This run uses the IHP SG13G2 PDK with a modified .lib file. The gates' delay, capacitance and power values were changed, so the results differ from those of the original IHP SG13G2. The other PDK files (.lef, .gds, wire RC) are unchanged.

### src/rtl/ucsbece154a_controller_mc2_pkg.sv
// ucsbece154a_controller_mc2_pkg: shared encodings and per-state control vectors for the multicycle RV32I controller.
// Contents: FSM state enum, RV32I opcodes, ALUOp/ALUControl/ImmSrc/mux-select codes,
//           the control-vector struct and ctrl_of(), which maps a state to its control vector.
package ucsbece154a_controller_mc2_pkg;

    typedef enum logic [3:0] {
        S_FETCH    = 4'd0,
        S_DECODE   = 4'd1,
        S_MEMADR   = 4'd2,
        S_MEMREAD  = 4'd3,
        S_MEMWB    = 4'd4,
        S_MEMWRITE = 4'd5,
        S_EXECR    = 4'd6,
        S_ALUWB    = 4'd7,
        S_EXECI    = 4'd8,
        S_JAL      = 4'd9,
        S_BRANCH   = 4'd10,
        S_LUI      = 4'd11,
        S_JALRADR  = 4'd12,
        S_TRAP     = 4'd13
    } state_t;

    localparam logic [6:0] OP_LW     = 7'b0000011;
    localparam logic [6:0] OP_SW     = 7'b0100011;
    localparam logic [6:0] OP_R      = 7'b0110011;
    localparam logic [6:0] OP_I      = 7'b0010011;
    localparam logic [6:0] OP_BRANCH = 7'b1100011;
    localparam logic [6:0] OP_LUI    = 7'b0110111;
    localparam logic [6:0] OP_JAL    = 7'b1101111;
    localparam logic [6:0] OP_JALR   = 7'b1100111;

    localparam logic [1:0] ALUOP_MEM    = 2'b00;
    localparam logic [1:0] ALUOP_BRANCH = 2'b01;
    localparam logic [1:0] ALUOP_FUNCT  = 2'b10;

    localparam logic [2:0] ALU_ADD = 3'b000;
    localparam logic [2:0] ALU_SUB = 3'b001;
    localparam logic [2:0] ALU_AND = 3'b010;
    localparam logic [2:0] ALU_OR  = 3'b011;
    localparam logic [2:0] ALU_XOR = 3'b100;
    localparam logic [2:0] ALU_SLT = 3'b101;
    localparam logic [2:0] ALU_SLL = 3'b110;
    localparam logic [2:0] ALU_SRL = 3'b111;

    localparam logic [2:0] IMM_I = 3'b000;
    localparam logic [2:0] IMM_S = 3'b001;
    localparam logic [2:0] IMM_B = 3'b010;
    localparam logic [2:0] IMM_J = 3'b011;
    localparam logic [2:0] IMM_U = 3'b100;

    localparam logic [1:0] SRCA_PC    = 2'b00;
    localparam logic [1:0] SRCA_OLDPC = 2'b01;
    localparam logic [1:0] SRCA_A     = 2'b10;
    localparam logic [1:0] SRCB_B     = 2'b00;
    localparam logic [1:0] SRCB_IMM   = 2'b01;
    localparam logic [1:0] SRCB_4     = 2'b10;
    localparam logic [1:0] RES_ALUOUT = 2'b00;
    localparam logic [1:0] RES_DATA   = 2'b01;
    localparam logic [1:0] RES_ALU    = 2'b10;

    typedef struct packed {
        logic       pc_update;
        logic       branch;
        logic       ir_write;
        logic       mem_write;
        logic       reg_write;
        logic       adr_src;
        logic [1:0] alu_src_a;
        logic [1:0] alu_src_b;
        logic [1:0] result_src;
        logic [1:0] alu_op;
    } ctrl_t;

    function automatic ctrl_t ctrl_of(input state_t s);
        ctrl_t c;
        c = '0;
        case (s)
            S_FETCH: begin
                c.ir_write = 1'b1; c.pc_update = 1'b1; c.alu_src_a = SRCA_PC;
                c.alu_src_b = SRCB_4; c.result_src = RES_ALU; c.alu_op = ALUOP_MEM;
            end
            // Decode precomputes the branch/jal target OldPC+Imm into ALUOut
            S_DECODE:   begin c.alu_src_a = SRCA_OLDPC; c.alu_src_b = SRCB_IMM; end
            S_MEMADR:   begin c.alu_src_a = SRCA_A; c.alu_src_b = SRCB_IMM; end
            S_MEMREAD:  begin c.result_src = RES_ALUOUT; c.adr_src = 1'b1; end
            S_MEMWB:    begin c.result_src = RES_DATA; c.reg_write = 1'b1; end
            S_MEMWRITE: begin c.result_src = RES_ALUOUT; c.adr_src = 1'b1; c.mem_write = 1'b1; end
            S_EXECR:    begin c.alu_src_a = SRCA_A; c.alu_src_b = SRCB_B; c.alu_op = ALUOP_FUNCT; end
            S_ALUWB:    begin c.result_src = RES_ALUOUT; c.reg_write = 1'b1; end
            S_EXECI:    begin c.alu_src_a = SRCA_A; c.alu_src_b = SRCB_IMM; c.alu_op = ALUOP_FUNCT; end
            S_JAL: begin
                c.alu_src_a = SRCA_OLDPC; c.alu_src_b = SRCB_4;
                c.result_src = RES_ALUOUT; c.pc_update = 1'b1;
            end
            S_BRANCH: begin
                c.alu_src_a = SRCA_A; c.alu_src_b = SRCB_B; c.alu_op = ALUOP_BRANCH;
                c.result_src = RES_ALUOUT; c.branch = 1'b1;
            end
            S_LUI:      begin c.alu_src_b = SRCB_IMM; c.result_src = RES_ALU; c.reg_write = 1'b1; end
            S_JALRADR:  begin c.alu_src_a = SRCA_A; c.alu_src_b = SRCB_IMM; end
            default: c = '0;
        endcase
        return c;
    endfunction

endpackage

### src/rtl/ucsbece154a_aludec_mc2.sv
// ucsbece154a_aludec_mc2: combinational ALU decoder and funct-legality check.
// Ports: alu_op_i (00 mem, 01 branch, 10 funct), funct3_i, funct7_i (IR[30]), op5_i (IR[5]);
//        alu_control_o ALU operation code, illegal_o funct encoding unsupported for R/I-type.
module ucsbece154a_aludec_mc2
    import ucsbece154a_controller_mc2_pkg::*;
#(
    parameter bit EN_EXT_OPS = 1'b1
) (
    input  logic [1:0] alu_op_i,
    input  logic [2:0] funct3_i,
    input  logic       funct7_i,
    input  logic       op5_i,
    output logic [2:0] alu_control_o,
    output logic       illegal_o
);

    logic ext;

    always_comb begin
        ext = funct3_i == 3'b001 || funct3_i == 3'b100 || funct3_i == 3'b101;
        illegal_o = funct3_i == 3'b011 || (funct3_i == 3'b101 && funct7_i) || (!EN_EXT_OPS && ext);
        case (funct3_i)
            3'b000:  alu_control_o = (funct7_i && op5_i) ? ALU_SUB : ALU_ADD;
            3'b001:  alu_control_o = ALU_SLL;
            3'b010:  alu_control_o = ALU_SLT;
            3'b100:  alu_control_o = ALU_XOR;
            3'b101:  alu_control_o = ALU_SRL;
            3'b110:  alu_control_o = ALU_OR;
            default: alu_control_o = ALU_AND;
        endcase
        if (alu_op_i == ALUOP_MEM) alu_control_o = ALU_ADD;
        else if (alu_op_i == ALUOP_BRANCH) alu_control_o = ALU_SUB;
    end

endmodule

### src/rtl/ucsbece154a_controller_mc2.sv
// ucsbece154a_controller_mc2: multicycle RV32I control unit with memory handshake, trap and retired-instruction counter.
// Ports: clk, reset_n (async active-low); op_i/funct3_i/funct7_i from IR, zero_i from ALU, mem_ready_i memory done;
//        PCWrite_o/IRWrite_o (qualified combinationally), MemWrite_o, RegWrite_o, AdrSrc_o, ALUSrcA_o, ALUSrcB_o,
//        ResultSrc_o, ALUControl_o, ImmSrc_o datapath controls; illegal_o sticky trap flag; instret_o retired count.
module ucsbece154a_controller_mc2 #(
    parameter int INSTRET_W        = 32,
    parameter bit EN_MEM_HANDSHAKE = 1'b1,
    parameter bit EN_EXT_OPS       = 1'b1
) (
    input  logic                 clk,
    input  logic                 reset_n,
    input  logic [6:0]           op_i,
    input  logic [2:0]           funct3_i,
    input  logic                 funct7_i,
    input  logic                 zero_i,
    input  logic                 mem_ready_i,
    output logic                 PCWrite_o,
    output logic                 IRWrite_o,
    output logic                 MemWrite_o,
    output logic                 RegWrite_o,
    output logic                 AdrSrc_o,
    output logic [1:0]           ALUSrcA_o,
    output logic [1:0]           ALUSrcB_o,
    output logic [1:0]           ResultSrc_o,
    output logic [2:0]           ALUControl_o,
    output logic [2:0]           ImmSrc_o,
    output logic                 illegal_o,
    output logic [INSTRET_W-1:0] instret_o
);
    import ucsbece154a_controller_mc2_pkg::*;

    state_t               state_q, state_d;
    ctrl_t                ctrl_q, ctrl_d;
    logic                 illegal_q, illegal_d;
    logic [INSTRET_W-1:0] instret_q, instret_d;
    logic                 ready, funct_illegal, terminal;

    assign ready = EN_MEM_HANDSHAKE ? mem_ready_i : 1'b1;

    ucsbece154a_aludec_mc2 #(.EN_EXT_OPS(EN_EXT_OPS)) u_aludec (
        .alu_op_i      (ctrl_q.alu_op),
        .funct3_i      (funct3_i),
        .funct7_i      (funct7_i),
        .op5_i         (op_i[5]),
        .alu_control_o (ALUControl_o),
        .illegal_o     (funct_illegal)
    );

    always_comb begin
        state_d = S_TRAP;
        case (state_q)
            S_FETCH:    state_d = ready ? S_DECODE : S_FETCH;
            S_DECODE: begin
                case (op_i)
                    OP_LW, OP_SW: state_d = S_MEMADR;
                    OP_R:         state_d = funct_illegal ? S_TRAP : S_EXECR;
                    OP_I:         state_d = funct_illegal ? S_TRAP : S_EXECI;
                    OP_BRANCH:    state_d = (funct3_i == 3'b000 || (funct3_i == 3'b001 && EN_EXT_OPS)) ? S_BRANCH : S_TRAP;
                    OP_LUI:       state_d = S_LUI;
                    OP_JAL:       state_d = S_JAL;
                    OP_JALR:      state_d = EN_EXT_OPS ? S_JALRADR : S_TRAP;
                    default:      state_d = S_TRAP;
                endcase
            end
            S_MEMADR:   state_d = (op_i == OP_SW) ? S_MEMWRITE : S_MEMREAD;
            S_MEMREAD:  state_d = ready ? S_MEMWB : S_MEMREAD;
            S_MEMWRITE: state_d = ready ? S_FETCH : S_MEMWRITE;
            S_EXECR, S_EXECI, S_JAL:             state_d = S_ALUWB;
            S_JALRADR:                           state_d = S_JAL;
            S_MEMWB, S_ALUWB, S_BRANCH, S_LUI:   state_d = S_FETCH;
            default:                             state_d = S_TRAP;
        endcase
        terminal = state_q inside {S_MEMWB, S_MEMWRITE, S_ALUWB, S_BRANCH, S_LUI};
        instret_d = (terminal && state_d == S_FETCH) ? instret_q + INSTRET_W'(1) : instret_q;
        illegal_d = illegal_q | (state_d == S_TRAP);
        // Controls are registered one cycle early from the upcoming state
        ctrl_d = ctrl_of(state_d);
    end

    always_ff @(posedge clk or negedge reset_n) begin
        if (!reset_n) begin
            state_q   <= S_FETCH;
            ctrl_q    <= ctrl_of(S_FETCH);
            illegal_q <= 1'b0;
            instret_q <= '0;
        end else begin
            state_q   <= state_d;
            ctrl_q    <= ctrl_d;
            illegal_q <= illegal_d;
            instret_q <= instret_d;
        end
    end

    // Branch compares on zero for beq, on !zero for bne (funct3[0])
    assign PCWrite_o   = (ctrl_q.branch & (zero_i ^ funct3_i[0])) | (ctrl_q.pc_update & ((state_q != S_FETCH) | ready));
    assign IRWrite_o   = ctrl_q.ir_write & ready;
    assign MemWrite_o  = ctrl_q.mem_write;
    assign RegWrite_o  = ctrl_q.reg_write;
    assign AdrSrc_o    = ctrl_q.adr_src;
    assign ALUSrcA_o   = ctrl_q.alu_src_a;
    assign ALUSrcB_o   = ctrl_q.alu_src_b;
    assign ResultSrc_o = ctrl_q.result_src;
    assign ImmSrc_o    = (op_i == OP_SW) ? IMM_S : (op_i == OP_BRANCH) ? IMM_B :
                         (op_i == OP_JAL) ? IMM_J : (op_i == OP_LUI) ? IMM_U : IMM_I;
    assign illegal_o   = illegal_q;
    assign instret_o   = instret_q;

endmodule
### config.mk
export PLATFORM = ihp-sg13g2
export DESIGN_NAME = ucsbece154a_controller_mc2
export DESIGN_NICKNAME = d
export VERILOG_FILES = /design/src/rtl/ucsbece154a_controller_mc2_pkg.sv /design/src/rtl/ucsbece154a_aludec_mc2.sv /design/src/rtl/ucsbece154a_controller_mc2.sv
export SDC_FILE = /design/constraint.sdc
export NUM_CORES = 1
export LEC_CHECK = 0
export ABC_AREA = 1
export BUFFER_PORTS_ARGS = -buffer_cell sg13g2_buf_2
export CORE_ASPECT_RATIO = 0.6
export CORE_UTILIZATION = 35
export CTS_BUF_LIST = sg13g2_buf_4
export CTS_CLUSTER_DIAMETER = 50
export DETAILED_ROUTE_END_ITERATION = 10
export GPL_ROUTABILITY_DRIVEN = 0
export LIB_FILES = /design/modified/sg13g2_stdcell_typ_1p20V_25C.lib
export PLACE_DENSITY = 0.55
export SYNTH_ARGS = -nofsm -noshare
export SYNTH_HDL_FRONTEND = slang
export SYNTH_HIERARCHICAL = 1
export SYNTH_SLANG_ARGS = --single-unit
### constraint.sdc
create_clock -name clk -period 3.7 [get_ports clk]
set_clock_uncertainty 0.15 [all_clocks]
set_input_delay 1.11 -clock clk [delete_from_list [all_inputs] [get_ports clk]]
set_output_delay 1.11 -clock clk [all_outputs]
set_load 0.01 [all_outputs]
### ihp-sg13g2_excerpts/config.mk
# Some lines of ihp-sg13g2/config.mk
# A value set with ?= is a default, which the design's own settings replace.
export DONT_USE_CELLS += \
sg13g2_lgcp_1 \
sg13g2_sighold \
sg13g2_slgcp_1 \
sg13g2_dfrbp_2
export IO_PLACER_V ?= Metal2
export IO_PLACER_H ?= Metal3
export MIN_ROUTING_LAYER    ?= Metal2
export MAX_ROUTING_LAYER    ?= Metal5
### ihp-sg13g2_excerpts/tech.lef
# Some lines of ihp-sg13g2/lef/sg13g2_tech.lef
LAYER Metal2
  TYPE ROUTING ;
  DIRECTION VERTICAL ;
  PITCH 0.48 ;
  WIDTH 0.20 ;
END Metal2
LAYER Metal3
  TYPE ROUTING ;
  DIRECTION HORIZONTAL ;
  PITCH 0.42 ;
  WIDTH 0.20 ;
END Metal3
LAYER Metal4
  TYPE ROUTING ;
  DIRECTION VERTICAL ;
  PITCH 0.48 ;
  WIDTH 0.20 ;
END Metal4
LAYER Metal5
  TYPE ROUTING ;
  DIRECTION HORIZONTAL ;
  PITCH 0.42 ;
  WIDTH 0.20 ;
END Metal5
# Some lines of ihp-sg13g2/lef/sg13g2_stdcell.lef
SITE CoreSite
  CLASS CORE ;
  SIZE 0.48 BY 3.78 ;
END CoreSite
### ihp-sg13g2_excerpts/setRC.tcl
# Some lines of ihp-sg13g2/setRC.tcl
# kohm/um and pF/um, for estimates until the routed wires are extracted.
set_layer_rc -layer Metal2 -resistance 2.53519E-03 -capacitance 1.69121E-04
set_layer_rc -layer Metal3 -resistance 1.54329E-03 -capacitance 1.82832E-04
set_layer_rc -layer Metal4 -resistance 6.31424E-04 -capacitance 1.66454E-04
set_layer_rc -layer Metal5 -resistance 6.84051E-04 -capacitance 8.57431E-05
set_wire_rc -signal -resistance 2.07259E-03 -capacitance 1.73072E-04
set_wire_rc -clock -resistance 2.48603E-03 -capacitance 1.44812E-04
### ihp-sg13g2_excerpts/modified/cells.lib
/* Modified .lib (not the original IHP SG13G2 values) */
/* Excerpt of the modified library that the flow read. It holds, for a selection of cell families,
   the type with the most instances after synthesis of run 1. It also covers part of the worst setup
   path after layout of run 1. Some of that path's arcs have their delay table, with only the index
   points near the path's slews and loads. Of an arc's conditions, only those that set its delay on
   the path are kept. Further tables are examples, with their first few index points only.
   Everything else is left out. */
/* /design/modified/sg13g2_stdcell_typ_1p20V_25C.lib (modified) */
library (sg13g2_stdcell_typ_1p20V_25C) {
  delay_model : table_lookup;
  capacitive_load_unit (1,pf);
  leakage_power_unit : "1pW";
  time_unit : "1ns";
  voltage_unit : "1V";
  nom_voltage : 1.2;
  power_lut_template (POWER_7x7ds1) {
    variable_1 : input_transition_time;
    variable_2 : total_output_net_capacitance;
  }
  lu_table_template (TIMING_DELAY_7x7ds1) {
    variable_1 : input_net_transition;
    variable_2 : total_output_net_capacitance;
  }
  power_lut_template (passive_POWER_7x1ds1) {
    variable_1 : input_transition_time;
  }
  cell (sg13g2_a21oi_1) {
    area : 9.072;
    cell_leakage_power : 116.767;
    pin (Y) {
      direction : "output";
      function : "!((A1*A2)+B1)";
      timing () {
        related_pin : "B1";
        timing_sense : negative_unate;
        timing_type : combinational;
        when : "(A1 * !A2)";
        cell_fall (TIMING_DELAY_7x7ds1) {
          index_1 ("0.0186, 0.0966, 0.174");
          index_2 ("0.001, 0.0234, 0.039");
          values ( \
            "0.0316108, 0.105581, 0.154894", \
            "0.0625489, 0.171143, 0.22476", \
            "0.0790122, 0.220127, 0.282988" \
          );
        }
      }
    }
    pin (A1) {
      direction : "input";
      capacitance : 0.00286322;
    }
    pin (A2) {
      direction : "input";
      capacitance : 0.00289702;
    }
    pin (B1) {
      direction : "input";
      capacitance : 0.00273438;
    }
  }
  cell (sg13g2_and2_1) {
    area : 9.072;
    cell_leakage_power : 251.826;
    pin (X) {
      direction : "output";
      function : "(A*B)";
      timing () {
        related_pin : "A";
        timing_sense : positive_unate;
        timing_type : combinational;
        cell_rise (TIMING_DELAY_7x7ds1) {
          index_1 ("0.0186, 0.0966, 0.174");
          index_2 ("0.001, 0.0234");
          values ( \
            "0.079557, 0.162098", \
            "0.118185, 0.201894", \
            "0.143533, 0.228234" \
          );
        }
      }
    }
    pin (A) {
      direction : "input";
      capacitance : 0.00315277;
    }
    pin (B) {
      direction : "input";
      capacitance : 0.00314479;
    }
  }
  cell (sg13g2_buf_1) {
    area : 7.2576;
    cell_leakage_power : 126.865;
    pin (X) {
      direction : "output";
      function : "A";
    }
    pin (A) {
      direction : "input";
      capacitance : 0.00303294;
    }
  }
  cell (sg13g2_buf_2) {
    area : 9.072;
    pin (X) {
      direction : "output";
      function : "A";
      timing () {
        related_pin : "A";
        timing_sense : positive_unate;
        timing_type : combinational;
        cell_rise (TIMING_DELAY_7x7ds1) {
          index_1 ("0.0186, 0.0966");
          index_2 ("0.001, 0.0468, 0.078");
          values ( \
            "0.0880272, 0.198137, 0.266848", \
            "0.146808, 0.258615, 0.327251" \
          );
        }
      }
    }
    pin (A) {
      direction : "input";
      capacitance : 0.00350981;
    }
  }
  cell (sg13g2_dfrbpq_1) {
    area : 48.9888;
    cell_leakage_power : 673.881;
    pin (Q) {
      direction : "output";
      function : "IQ";
      timing () {
        related_pin : "CLK";
        timing_sense : non_unate;
        timing_type : rising_edge;
        cell_rise (TIMING_DELAY_7x7ds1) {
          index_1 ("0.0186, 0.0966, 0.174");
          index_2 ("0.001, 0.0234");
          values ( \
            "0.171943, 0.243712", \
            "0.213271, 0.285672", \
            "0.241507, 0.313775" \
          );
        }
      }
    }
    pin (CLK) {
      direction : "input";
      capacitance : 0.00265889;
      internal_power () {
        rise_power (passive_POWER_7x1ds1) {
          index_1 ("0.0186, 0.0966");
          values ( \
            "0.00938978, 0.00906142" \
          );
        }
      }
    }
    pin (D) {
      direction : "input";
      capacitance : 0.00136284;
    }
    pin (RESET_B) {
      direction : "input";
      capacitance : 0.00488319;
    }
    ff (IQ,IQN) {
      clear : "RESET_B'";
      clocked_on : "CLK";
      next_state : "D";
    }
  }
  cell (sg13g2_inv_1) {
    area : 5.4432;
    cell_leakage_power : 108.366;
    pin (Y) {
      direction : "output";
      function : "!(A)";
      internal_power () {
        related_pin : "A";
        rise_power (POWER_7x7ds1) {
          index_1 ("0.0186, 0.0966, 0.174");
          index_2 ("0.001, 0.0234, 0.039");
          values ( \
            "0.00154874, 0.00199158, 0.00198549", \
            "0.00154828, 0.00174507, 0.00182326", \
            "0.00173543, 0.00168825, 0.00173549" \
          );
        }
      }
    }
    pin (A) {
      direction : "input";
      capacitance : 0.00324022;
    }
  }
  cell (sg13g2_inv_2) {
    area : 7.2576;
    pin (Y) {
      direction : "output";
      function : "!(A)";
      timing () {
        related_pin : "A";
        timing_sense : negative_unate;
        timing_type : combinational;
        cell_fall (TIMING_DELAY_7x7ds1) {
          index_1 ("0.174, 0.3294");
          index_2 ("0.001, 0.0468");
          values ( \
            "0.0618656, 0.217714", \
            "0.0776632, 0.290701" \
          );
        }
      }
    }
    pin (A) {
      direction : "input";
      capacitance : 0.00641261;
    }
  }
  cell (sg13g2_nand2_1) {
    area : 7.2576;
    cell_leakage_power : 136.493;
    pin (Y) {
      direction : "output";
      function : "!(A*B)";
    }
    pin (A) {
      direction : "input";
      capacitance : 0.00253962;
    }
    pin (B) {
      direction : "input";
      capacitance : 0.00262075;
    }
  }
  cell (sg13g2_nand3_1) {
    area : 9.072;
    pin (Y) {
      direction : "output";
      function : "!(A*B*C)";
      timing () {
        related_pin : "A";
        timing_sense : negative_unate;
        timing_type : combinational;
        cell_fall (TIMING_DELAY_7x7ds1) {
          index_1 ("0.0186, 0.0966");
          index_2 ("0.001, 0.0234");
          values ( \
            "0.0650158, 0.26676", \
            "0.102742, 0.32128" \
          );
        }
      }
    }
    pin (A) {
      direction : "input";
      capacitance : 0.0025342;
    }
    pin (B) {
      direction : "input";
      capacitance : 0.00264835;
    }
    pin (C) {
      direction : "input";
      capacitance : 0.00262167;
    }
  }
  cell (sg13g2_nor2_1) {
    area : 7.2576;
    cell_leakage_power : 116.093;
    pin (Y) {
      direction : "output";
      function : "!(A+B)";
    }
    pin (A) {
      direction : "input";
      capacitance : 0.00297987;
    }
    pin (B) {
      direction : "input";
      capacitance : 0.00286068;
    }
  }
  cell (sg13g2_nor2b_2) {
    area : 12.7008;
    pin (Y) {
      direction : "output";
      function : "!(A+!B_N)";
      timing () {
        related_pin : "A";
        timing_sense : negative_unate;
        timing_type : combinational;
        cell_rise (TIMING_DELAY_7x7ds1) {
          index_1 ("0.0966, 0.174, 0.3294");
          index_2 ("0.001, 0.0468");
          values ( \
            "0.0815754, 0.321566", \
            "0.0981081, 0.374957", \
            "0.121081, 0.466926" \
          );
        }
      }
    }
    pin (A) {
      direction : "input";
      capacitance : 0.00555822;
    }
    pin (B_N) {
      direction : "input";
      capacitance : 0.00262686;
    }
  }
  cell (sg13g2_o21ai_1) {
    area : 9.072;
    cell_leakage_power : 121.574;
    pin (Y) {
      direction : "output";
      function : "!((A1+A2)*B1)";
      timing () {
        related_pin : "A1";
        timing_sense : negative_unate;
        timing_type : combinational;
        cell_rise (TIMING_DELAY_7x7ds1) {
          index_1 ("0.0186, 0.0966, 0.174");
          index_2 ("0.001, 0.0234");
          values ( \
            "0.0935781, 0.313078", \
            "0.133488, 0.358445", \
            "0.159438, 0.397271" \
          );
        }
      }
    }
    pin (A1) {
      direction : "input";
      capacitance : 0.00421444;
    }
    pin (A2) {
      direction : "input";
      capacitance : 0.00417575;
    }
    pin (B1) {
      direction : "input";
      capacitance : 0.00401204;
    }
  }
  cell (sg13g2_or4_1) {
    area : 14.5152;
    cell_leakage_power : 134.038;
    pin (X) {
      direction : "output";
      function : "(A+B+C+D)";
      timing () {
        related_pin : "D";
        timing_sense : positive_unate;
        timing_type : combinational;
        cell_fall (TIMING_DELAY_7x7ds1) {
          index_1 ("0.0186, 0.0966, 0.174");
          index_2 ("0.001, 0.0234, 0.039");
          values ( \
            "0.123831, 0.200146, 0.237015", \
            "0.146587, 0.223214, 0.259748", \
            "0.167682, 0.24466, 0.281463" \
          );
        }
      }
    }
    pin (A) {
      direction : "input";
      capacitance : 0.00227731;
    }
    pin (B) {
      direction : "input";
      capacitance : 0.00219749;
    }
    pin (C) {
      direction : "input";
      capacitance : 0.00216866;
    }
    pin (D) {
      direction : "input";
      capacitance : 0.00209642;
    }
  }
  cell (sg13g2_xnor2_1) {
    area : 14.5152;
    cell_leakage_power : 208.401;
    pin (Y) {
      direction : "output";
      function : "!(A^B)";
      timing () {
        related_pin : "A";
        timing_sense : non_unate;
        timing_type : combinational;
        cell_rise (TIMING_DELAY_7x7ds1) {
          index_1 ("0.0186, 0.0966");
          index_2 ("0.001, 0.0234");
          values ( \
            "0.0500444, 0.171502", \
            "0.0753828, 0.201096" \
          );
        }
      }
      internal_power () {
        related_pin : "B";
        rise_power (POWER_7x7ds1) {
          index_1 ("0.0186, 0.0966, 0.174");
          index_2 ("0.001, 0.0234");
          values ( \
            "0.00684101, 0.00681258", \
            "0.00655102, 0.0066866", \
            "0.00655582, 0.00669859" \
          );
        }
      }
    }
    pin (A) {
      direction : "input";
      capacitance : 0.00747698;
    }
    pin (B) {
      direction : "input";
      capacitance : 0.00676745;
    }
  }
}
# results with the modified .lib
# Word-level counts from Yosys, hierarchy flattened
# Index checks and enable logic that the tools add are counted.
[classes]
eq_ne = 40
n_bitwise = 7
reduce_logical = 22
n_addsub = 1
mux = 27
[ops]
columns = ["op", "n"]
rows = [
  ["$eq A4 B4 Y1 const B", 11],
  ["$mux W3", 11],
  ["$add A32 B1 Y32 const B", 1],
  ["$eq A4 B3 Y1 const B", 8],
  ["$pmux W4 S8", 1],
  ["$pmux W4 S7", 1],
  ["$eq A7 B6 Y1 const B", 3],
  ["$eq A7 B7 Y1 const B", 3],
  ["$pmux W3 S6", 1],
  ["$eq A4 B2 Y1 const B", 4],
  ["$pmux W2 S2", 4],
  ["$reduce_or A2 Y1", 6],
  ["$reduce_or A5 Y1", 2],
  ["$eq A3 B3 Y1 const B", 3],
  ["$eq A4 B1 Y1 const B", 2],
  ["$logic_not A4 Y1", 2],
  ["$mux W1", 8],
  ["$eq A7 B2 Y1 const B", 1],
  ["$eq A7 B5 Y1 const B", 1],
  ["$eq A3 B2 Y1 const B", 2],
  ["$reduce_or A3 Y1", 2],
  ["$reduce_bool A5 Y1", 1],
  ["$mux W4", 1],
  ["$reduce_bool A4 Y1", 1],
  ["other kinds (10)", 17],
]
[totals]
regBits = 51
input_bits = 15
wordCells = 110
output_inout_bits = 50

# Depth between registers and ports, before layout
# Gate-level depths: netlist of run 1.
[logic_depth]
word_depth = 9
depth_mapped = 20
mapped_depth_nobuf = 19

# Modules after synthesis
# Netlist of run 1, hierarchy kept.
[modules_own_cells]
columns = ["mod", "n_inst", "seq_area_each_um2", "area_each_um2", "cells_per_inst"]
rows = [
  ["ucsbece154a_controller_mc2", 1, 2400.5, 4584.9, 295],
  ["ucsbece154a_aludec_mc2", 1, 0.0, 196.0, 21],
]

# Least setup slack after synthesis of run 1
# OpenSTA, ideal clock, no wires.
[synth_path]
path_kind = "input to register"
startpoint = "in funct3_i[2]"
endpoint = "reg instret_q[23], in the netlist instret_o[23]"
n_path_buf = 1
cell_stages = 17
slack_ps = 150
setup_ps = 142
t_arrival_ps = 3259
t_required_ps = 3408
cell_sequence = "nand2_2 -> nor2_2 -> a21o_1 -> inv_1 -> a21oi_1 -> nand3b_1 -> a21oi_1 -> nand3_1 -> or3_1 -> buf_4 -> or4_1 -> nor2b_2 -> inv_2 -> nor2_2 -> nand2_2 -> inv_1 -> a21oi_1"
[synth_via]
elab_chain_cells = 8
elab_cells_between_ends = 14
classes_between = "eq/ne (3); mux (5); reduce/logical (6)"
[synth_lines]
columns = ["item", "line_no", "text"]
rows = [
  ["from (decl)", "ucsbece154a_controller_mc2.sv:13", "input logic [2:0] funct3_i,"],
  ["$eq A3 B3 Y1", "n/a", ""],
  ["$logic_and A1 B1 Y1", "ucsbece154a_aludec_mc2.sv:21", "illegal_o = funct3_i == 3'b011 || (funct3_i == 3'b101 && funct7_i) || (!EN_EXT_OPS && ext);"],
  ["$logic_or A1 B1 Y1 (*)", "ucsbece154a_aludec_mc2.sv:21", ""],
  ["named net funct_illegal", "ucsbece154a_controller_mc2.sv:36", "logic ready, funct_illegal, terminal;"],
  ["$mux W3 / $mux W4 (equally long branches)", "ucsbece154a_controller_mc2.sv:57, ucsbece154a_controller_mc2.sv:56", ""],
  ["$pmux W4 S7 (*)", "ucsbece154a_controller_mc2.sv:54", "case (op_i)"],
  ["$pmux W4 S8 (*)", "ucsbece154a_controller_mc2.sv:51", "case (state_q)"],
  ["$logic_not A4 Y1 (*)", "ucsbece154a_controller_mc2.sv:74", "instret_d = (terminal && state_d == S_FETCH) ? instret_q + INSTRET_W'(1) : instret_q;"],
  ["$logic_and A1 B1 Y1 (*)", "ucsbece154a_controller_mc2.sv:74", ""],
  ["to (signal assigned)", "ucsbece154a_controller_mc2.sv:90", "instret_q <= instret_d;"],
  ["to (decl)", "ucsbece154a_controller_mc2.sv:35", "logic [INSTRET_W-1:0] instret_q, instret_d;"],
]
# Mark *: on every way through the listed nets, which the timed path passes. The rest lies on a longest branch.
# A chain may end at the register's enable or synchronous reset.

# Final worst setup path of run 1
# Ends and elaborated chain as after synthesis.

# Use of the excerpt's cells after synthesis of run 1
[synth_cells_by_type]
columns = ["cell_type", "n", "area_um2"]
rows = [
  ["inv_1", 54, 293.9],
  ["dfrbpq_1", 49, 2400.5],
  ["nor2_1", 38, 275.8],
  ["nand2_1", 25, 181.4],
  ["xnor2_1", 24, 348.4],
  ["a21oi_1", 13, 117.9],
  ["nand3_1", 13, 117.9],
  ["o21ai_1", 10, 90.7],
  ["or4_1", 9, 130.6],
  ["buf_1", 7, 50.8],
  ["inv_2", 4, 29.0],
  ["and2_1", 3, 27.2],
  ["nor2b_2", 1, 12.7],
  ["other types (16)", 66, 703.9],
  ["total", 316, 4780.8],
]

# Slew, load and delay along the final worst setup path of run 1
# Loads are pin plus wire capacitance. Wire resistance can move a delay away from a plain table lookup.
[layout_launch]
path_kind = "input to register"
input_arrival_ns = 1.1100
[layout_path_arcs]
columns = ["cell_type", "pins", "edge_in_out", "wire_delay_in_ns", "input_transition_ns", "output_load_pF", "cell_delay_ns"]
rows = [
  ["buf_2", "A to X", "rise to rise", 0.0001, 0.0001, 0.0279, 0.1384],
  ["nand2_2", "B to Y", "rise to fall", 0.0001, 0.1029, 0.0061, 0.1053],
  ["nor2_2", "B to Y", "fall to rise", 0.0000, 0.0636, 0.0081, 0.1065],
  ["a21o_1", "A2 to X", "rise to rise", 0.0001, 0.0902, 0.0044, 0.1788],
  ["inv_1", "A to Y", "rise to fall", 0.0000, 0.0493, 0.0075, 0.0658],
  ["a21oi_1", "A1 to Y", "fall to rise", 0.0001, 0.0487, 0.0034, 0.1016],
  ["nand3b_1", "A_N to Y", "rise to rise", 0.0000, 0.0864, 0.0082, 0.1550],
  ["nand3_1", "A to Y", "rise to fall", 0.0000, 0.0939, 0.0099, 0.1877],
  ["a21oi_2", "A2 to Y", "fall to rise", 0.0001, 0.1627, 0.0104, 0.1750],
  ["nand2_2", "B to Y", "rise to fall", 0.0001, 0.1130, 0.0067, 0.1107],
  ["or3_1", "C to X", "fall to fall", 0.0000, 0.0942, 0.0131, 0.1594],
  ["or4_1", "D to X", "fall to fall", 0.0002, 0.0580, 0.0259, 0.2175],
  ["nor2b_2", "A to Y", "fall to rise", 0.0004, 0.0980, 0.0208, 0.1859],
  ["inv_2", "A to Y", "rise to fall", 0.0003, 0.1745, 0.0064, 0.0802],
  ["nor2_2", "B to Y", "fall to rise", 0.0000, 0.0568, 0.0215, 0.1742],
  ["nand2_2", "A to Y", "rise to fall", 0.0003, 0.1712, 0.0121, 0.1406],
  ["inv_1", "A to Y", "fall to rise", 0.0001, 0.1035, 0.0034, 0.0726],
  ["a21oi_1", "B1 to Y", "rise to fall", 0.0000, 0.0553, 0.0019, 0.0499],
]
[layout_path_end]
t_arrival_ns = 3.5171
t_required_ns = 3.8409
slack_ns = 0.3238

# results with the modified .lib
==> impl_metrics.csv, run 1 <==
group,metric,value,unit
clock_network,ctsResizeCount,0,
setup_path,critical_path_peak_fanout,5,
routing,routed_wire_length_per_instance,21.9,um
floorplanning,die_h,126,um
logic_synthesis,number_of_unique_standard_cell_types_used_by_synthesis,29,
power,seqPwrFrac,0.543,
floorplanning,n_tap_cell,0,
routing,detail_route.iter0.violations,103,
floorplanning,floorplan.rows,23,
min_path,hp-start,"instret_o[31]",
setup_path,timing.critical_path.from,"funct3_i[2]",
setup_path,endpoint_required_time_on_the_critical_path,3.84,ns
placement,dpl_worst_slack,-0.0702,ns
setup_path,cp.arrival,3.52,ns
sta,grt_setup_unrepaired,"no",
finish,seqCellArea,2400,um^2
setup_path,cell_chain_of_the_critical_path,"buf_2 > nand2_2 > nor2_2 > a21o_1 > inv_1 > a21oi_1 > nand3b_1 > nand3_1 > a21oi_2 > nand2_2 > or3_1 > or4_1 > nor2b_2 > inv_2 > nor2_2 > nand2_2 > inv_1 > a21oi_1",
finish,share_of_layout_cells_above_drive_strength_1,0.231,
clock_network,root_cell_of_the_clock_tree,"sg13g2_buf_4",
clock_network,clk_path_buf_depth,2,
sta,max_slew.worst_pin.slew,0.446,ns
clock_network,worst_setup_hold_path_clk_slew,0.08,ns
logic_synthesis,synth_seq_area_share,0.502,
logic_synthesis,netlist_area_pre_place,4780,um^2
power,finalPower,1.33,mW
finish,design.final.nets,425,
grt,grt_first_pass_wirelength,14.3,mm
logic_synthesis,postSynthRegisterBits,49,
sta,final_max_slew_viol_count,0,
sta,final.period_utilization,0.912,
routing,vias,2253,
min_path,min_path_type,"reg -> reg",
floorplanning,floorplan.core_area,13100,um^2
finish,leading_cell_type_in_the_layout_fill_and_taps_excluded,"sg13g2_buf_2",
clock_network,cts-buffers-inserted,9,
grt,global_route.usage.total,0.0535,
sta,final_period_minus_worst_setup_slack,3.38,ns
power,share_clk_of_total_power,0.165,
setup_path,worst_setup_path_start_kind,"input port",
setup_path,depth_of_the_worst_register_to_register_path,16,
setup_path,critical_path.slowest_cell,"sg13g2_or4_1",
routing,vias_per_cell,5.43,
setup_path,path_common_cell,"sg13g2_nand2_2",
run_status,status,"finished, final reports clean",
floorplanning,die_width,186,um
power,sw_frac_of_total,0.321,
power,power.ir.vdd_worst,5.82,mV
setup_path,critPathMaxStageDelay,0.22,ns
power,power.static_leakage,869,nW
routing,drt_pass1_iterations,4,
clock_network,clock_latency,0.42,ns
placement,numPortBuffers,64,
setup_path,criticalPathCategory,"in -> reg",
finish,multi_input_comb_area,1970,um^2
logic_synthesis,syn_avg_cell_area,15.1,um^2
clock_network,h_tree_levels,3,
clock_network,cts.hold.buffers_added,0,
placement,dp_hpwl,7.49,mm
grt,grt_start_max_net_pins,9,
power,netSwitchingPower,0.426,mW
sta,finalSetupTns,0,ns
clock_network,cts_sinks,49,
finish,non_filler_instance_count_after_layout,415,
clock_network,clock_tree_from_tritoncts,"built",
routing,wirelength,9.11,mm
setup_path,kind_of_cell_adding_the_most_delay_to_the_critical_path,"simple AND/OR/NAND/NOR gates",
logic_synthesis,post_synth_inst_count,316,
finish,layout-area-overhead-vs-synth,18.4,%
placement,post_placement_cell_count,399,
logic_synthesis,synth.net_count,331,
run,max_cap_violations,0,
finish,utilization,0.434,
floorplanning,floorplan.die_area,23300,um^2
floorplanning,floorplan.initialDensity,0.366,
grt,first_global_vias,2430,
setup_path,r2r_setup_slack,0.89,ns
sta,timing.fmax,296,MHz
sta,fanout_violations,0,
finish,antenna_cells,0,
setup_path,regToRegEndpoint,"instret_o[23]",
finish,final_cell_mix,"sg13g2_buf_2, sg13g2_inv_1, sg13g2_dfrbpq_1",
setup_path,critical_path.n_buffers_inverters,4,
routing,postRouteAntennaNets,0,
min_path,capture_endpoint_of_the_worst_hold_path,"instret_o[31]",
setup_path,timing.critical_path.to_type,"flip-flop",
power,power.combinational.fraction,0.292,
sta,report.final.setup_viol,0,
sta,slew_headroom,0.822,
routing,detailed_route_drc_error_count,0,
finish,layout.filler_cells,836,
setup_path,timing.rr.start,"state_q[1]",
sta,final_hold_viol_count,0,
clock_network,post-cts-setup-buffers,0,
grt,gr-total-overflow,0,
min_path,number_of_instances_on_the_worst_hold_path,1,
sta,layout_setup_ws,0.324,ns
logic_synthesis,synth_warnings,4,
power,power_density,234,nW/um^2
floorplanning,design.portCount,65,
grt,antenna_found_initial,0,
power,cell_internal_power_dissipation,0.899,mW
## synth_stat cells
cell             number  area (um^2)
sg13g2_inv_1         54          294
sg13g2_dfrbpq_1      49         2400
sg13g2_nor2_1        38          276
sg13g2_nand2_1       25          181
sg13g2_xnor2_1       24          348
sg13g2_a21oi_1       13          118
sg13g2_nand3_1       13          118
sg13g2_nand2b_1      11         99.8
sg13g2_o21ai_1       10         90.7
sg13g2_nor3_1         9         81.6
sg13g2_or4_1          9          131
sg13g2_buf_1          7         50.8
sg13g2_nand2_2        7         76.2
sg13g2_nand4_1        6         65.3
sg13g2_or3_1          6         76.2
sg13g2_nor2_2         5         54.4
sg13g2_inv_2          4         29.0
sg13g2_or2_1          4         36.3
sg13g2_a21oi_2        3         43.5
sg13g2_a22oi_1        3         32.5
sg13g2_and2_1         3         27.2
sg13g2_nor2b_1        3         27.2
sg13g2_inv_4          2         21.8
sg13g2_nand3b_1       2         25.4
sg13g2_nor4_1         2         21.8
sg13g2_a21o_1         1         12.7
sg13g2_buf_4          1         14.5
sg13g2_nor2b_2        1         12.7
sg13g2_xor2_1         1         14.5
## metal layers
metal	up-vias	global-route usage	wire length, um
Metal4	0	0	31
Metal5	-	0	0
Metal3	17	0.102	4630
Metal2	1004	0.113	4440
Metal1	1232	-	-
## layout make-up
cell class,count,share of cell area
flip-flops and latches,49,0.424
clock inverters,7,0.00673
multi-input cells,199,0.348
repair buffers,91,0.137
inverters,60,0.0609
clock buffers,9,0.0231
## stage by stage
step | area [um^2] | hold WS (ns)
after detailed placement | 5490 | 0.165
after global routing | 5660 | 0.199
after floorplan | 4780 | 0.160
final | 5660 | 0.178
after CTS | 5660 | 0.190
after global placement | 5490 | 0.145
## cells by family (layout without fill, tap and decap cells)
family,after synthesis,count (layout),share of synthesized area
buffers and inverters,68,167,0.0858
AOI/OAI and AO/OA,30,30,0.0622
and+or+nand+nor,144,144,0.274
DFF,49,49,0.502
xor gates and xnor gates,25,25,0.0759
## power groups by stage
stage / combinational (mW) / sequential [mW] / clock (mW)
finish: 0.387 / 0.720 / 0.219
global placement: 0.385 / 0.734 / 0
CTS: 0.388 / 0.720 / 0.226
detailed placement: 0.386 / 0.734 / 0
floorplan: 0.222 / 0.731 / 0
global route: 0.444 / 0.727 / 0.246
## how the worst max path moves through the flow
stage / endpoint / cells past startpoint / slack, ns
2_1_floorplan: instret_o[23] / 17 / 0.15
3_3_place_gp: instret_o[23] / 16 / 0.05
3_5_place_dp: instret_o[23] / 18 / -0.07
4_1_cts: ImmSrc_o[1] / 6 / 0.34
5_1_grt: instret_o[23] / 18 / 0.16
6_report: instret_o[23] / 18 / 0.32
## state kept, by name, indices dropped and copies added, names as in the netlist
register	cells
MemWrite_o	1
RegWrite_o	1
ctrl_q	3
AdrSrc_o	1
ALUSrcB_o	2
state_q	4
instret_o	32
illegal_o	1
ResultSrc_o	2
ALUSrcA_o	2
Note: power is estimated with default switching activity, not from simulation.
==> run 2: changes to the inputs <==
Settings changed: ABC_AREA 1 to unset.
# results with the modified .lib
==> run 2 against run 1 <==
  * Global-route usage grew 0.50 points
  * Final area shrank 0.83%
  * Largest cell class unchanged
  * Via count shrank 0.71%
  * Core utilization shrank 0.63 points
==> impl_metrics.csv, run 2 <==
group,metric,value,unit
sta,fanout_violations,0,
run_status,status,"finished, final reports clean",
sta,finalSetupTns,0,ns
power,power.static_leakage,887,nW
clock_network,root_cell_of_the_clock_tree,"sg13g2_buf_4",
setup_path,regToRegEndpoint,"instret_o[23]",
floorplanning,floorplan.die_area,23500,um^2
sta,max_slew.worst_pin.slew,0.622,ns
grt,first_global_vias,2426,
logic_synthesis,post_synth_inst_count,285,
power,netSwitchingPower,0.440,mW
finish,final_cell_mix,"sg13g2_buf_2, sg13g2_dfrbpq_1, sg13g2_xnor2_1",
grt,grt_start_max_net_pins,9,
logic_synthesis,yosys.area_share.xor_xnor,0.105,
logic_synthesis,synth-compound-area-share,0.0769,
clock_network,h_tree_levels,3,
logic_synthesis,synth_seq_area_share,0.497,
logic_synthesis,number_of_unique_standard_cell_types_used_by_synthesis,34,
logic_synthesis,post_synth_most_frequent_cells,"sg13g2_dfrbpq_1, sg13g2_xnor2_1, sg13g2_nand2_1, sg13g2_nor2_1, sg13g2_nand3_1",
power,share_clk_of_total_power,0.154,
routing,vias_per_cell,5.97,
finish,design.final.nets,385,
logic_synthesis,syn_avg_cell_area,17.0,um^2
finish,share_of_layout_cells_above_drive_strength_1,0.219,
min_path,hp-start,"instret_o[31]",
logic_synthesis,netlist_area_pre_place,4830,um^2
setup_path,critical_path_peak_fanout,8,
logic_synthesis,synth_top_cell_area_share,0.497,
finish,layout-area-overhead-vs-synth,16.2,%
finish,layout.filler_cells,829,
clock_network,clk_path_buf_depth,2,
floorplanning,floorplan.rows,23,
grt,global_route.usage.total,0.0585,
logic_synthesis,synth_warnings,4,
setup_path,depth_of_the_worst_register_to_register_path,9,
setup_path,criticalPathCategory,"in -> out",
routing,detail_route.iter0.violations,90,
floorplanning,floorplan.initialDensity,0.368,
clock_network,cts_sinks,49,
grt,antenna_found_initial,0,
sta,final.period_utilization,0.924,
power,power.ir.vdd_worst,1.13,mV
min_path,number_of_instances_on_the_worst_hold_path,1,
finish,leading_cell_type_in_the_layout_fill_and_taps_excluded,"sg13g2_buf_2",
sta,slew_headroom,0.752,
setup_path,r2r_setup_slack,0.66,ns
logic_synthesis,synthSimpleGateAreaFrac,0.273,
min_path,min_path_type,"reg -> reg",
setup_path,timing.critical_path.to_type,"output port",
routing,vias,2237,
logic_synthesis,synth_mux_area_frac,0.00376,
logic_synthesis,synth.net_count,300,
placement,dp_hpwl,7.83,mm
logic_synthesis,netlist.top_cell.by_area,"sg13g2_dfrbpq_1",
clock_network,cts-buffers-inserted,9,
grt,gr-total-overflow,0,
sta,grt_setup_unrepaired,"no",
power,seqPwrFrac,0.546,
sta,final_period_minus_worst_setup_slack,3.42,ns
floorplanning,design.portCount,65,
sta,report.final.setup_viol,0,
logic_synthesis,largest_family_of_logic_cells_by_synthesized_area,"simple AND/OR/NAND/NOR gates",
finish,largest_register_ff_count,32,
clock_network,post-cts-setup-buffers,0,
floorplanning,floorplan.core_area,13100,um^2
routing,drt_pass1_iterations,4,
clock_network,worst_setup_hold_path_clk_slew,0.07,ns
routing,routed_wire_length_per_instance,26.2,um
logic_synthesis,yosys_most_used_dff,"sg13g2_dfrbpq_1",
power,finalPower,1.40,mW
logic_synthesis,yosys-top-cells-area,"sg13g2_dfrbpq_1, sg13g2_xnor2_1, sg13g2_nand2_1",
sta,final_hold_viol_count,0,
power,cell_internal_power_dissipation,0.960,mW
placement,dpl_worst_slack,0.0927,ns
floorplanning,die_h,126,um
setup_path,endpoint_required_time_on_the_critical_path,2.44,ns
clock_network,cts.hold.buffers_added,0,
sta,timing.fmax,293,MHz
logic_synthesis,synth_most_common_cell,"sg13g2_dfrbpq_1",
power,sw_frac_of_total,0.314,
routing,postRouteAntennaNets,0,
clock_network,clock_latency,0.42,ns
logic_synthesis,postSynthRegisterBits,49,
floorplanning,die_width,187,um
run,max_cap_violations,0,
min_path,capture_endpoint_of_the_worst_hold_path,"instret_o[31]",
routing,detailed_route_drc_error_count,0,
floorplanning,n_tap_cell,0,
clock_network,clock_tree_from_tritoncts,"built",
placement,numPortBuffers,64,
setup_path,timing.rr.start,"state_q[2]",
finish,antenna_cells,0,
setup_path,cp.arrival,2.16,ns
setup_path,worst_setup_path_start_kind,"input port",
power,power_density,249,nW/um^2
grt,grt_first_pass_wirelength,15.7,mm
sta,final_max_slew_viol_count,0,
clock_network,ctsResizeCount,0,
routing,wirelength,9.82,mm
power,power.combinational.fraction,0.300,
sta,layout_setup_ws,0.282,ns
run 2: final cells by class:
type,count,area (um^2),share of cell area
sequential,49,2400,0.427
multi-input combinational,209,2220,0.395
timing repair buffer,88,757,0.135
clock buffer,9,131,0.0233
inverter,13,70.8,0.0126
clock inverter,7,38.1,0.00679
run 2: worst max-delay path by stage:
stage | slack (ns) | end | cells past startpoint | startpoint
floorplan | 0.72 | ImmSrc_o[0] | 4 | op_i[6]
global placement | 0.02 | ALUSrcB_o[0] | 8 | op_i[2]
detailed placement | 0.09 | ALUSrcB_o[0] | 8 | op_i[2]
CTS | 0.27 | ImmSrc_o[2] | 4 | op_i[2]
global route | 0.15 | ImmSrc_o[0] | 6 | op_i[6]
finish | 0.28 | ImmSrc_o[2] | 4 | op_i[2]
run 2: critical path: stages:
cell and delay (ns):
sg13g2_buf_2 0.16, sg13g2_nand4_1 0.36, sg13g2_nor3_2 0.28, sg13g2_buf_2 0.24
run 2: cells by family (layout without fill, tap and decap cells):
kind of cell,Yosys count,in the layout
DFF,49,49
buffers and inverters,27,117
AOI/OAI and AO/OA,35,35
xor gates and xnor gates,35,35
and+or+nand+nor,138,138
muxes,1,1
run 2: through the flow:
step                      hold WS [ns]   util  std cells  instance area [um^2]
after floorplan                  0.161      -        285                  4830
after global placement           0.155  0.414        359                  5450
after detailed placement         0.153  0.414        359                  5450
after CTS                        0.191  0.427        375                  5620
after global routing             0.208  0.427        375                  5620
final                            0.182  0.427        375                  5620
run 2: power groups by stage:
stage	Sequential, mW	Combinational (mW)	Clock [mW]
after floorplan	0.771	0.282	0
after global placement	0.778	0.424	0
after detailed placement	0.778	0.422	0
after CTS	0.765	0.425	0.224
after global routing	0.772	0.484	0.244
final	0.764	0.420	0.216
run 2: metal layers:
| metal | vias up | share of wire | routed length, um | track usage |
|---|---|---|---|---|
| Metal2 | 1037 | 0.45 | 4420 | 0.123 |
| Metal1 | 1186 | - | - | - |
| Metal4 | 0 | 0.0073 | 72 | 0 |
| Metal5 | - | 0 | 0 | 0 |
| Metal3 | 14 | 0.54 | 5330 | 0.111 |
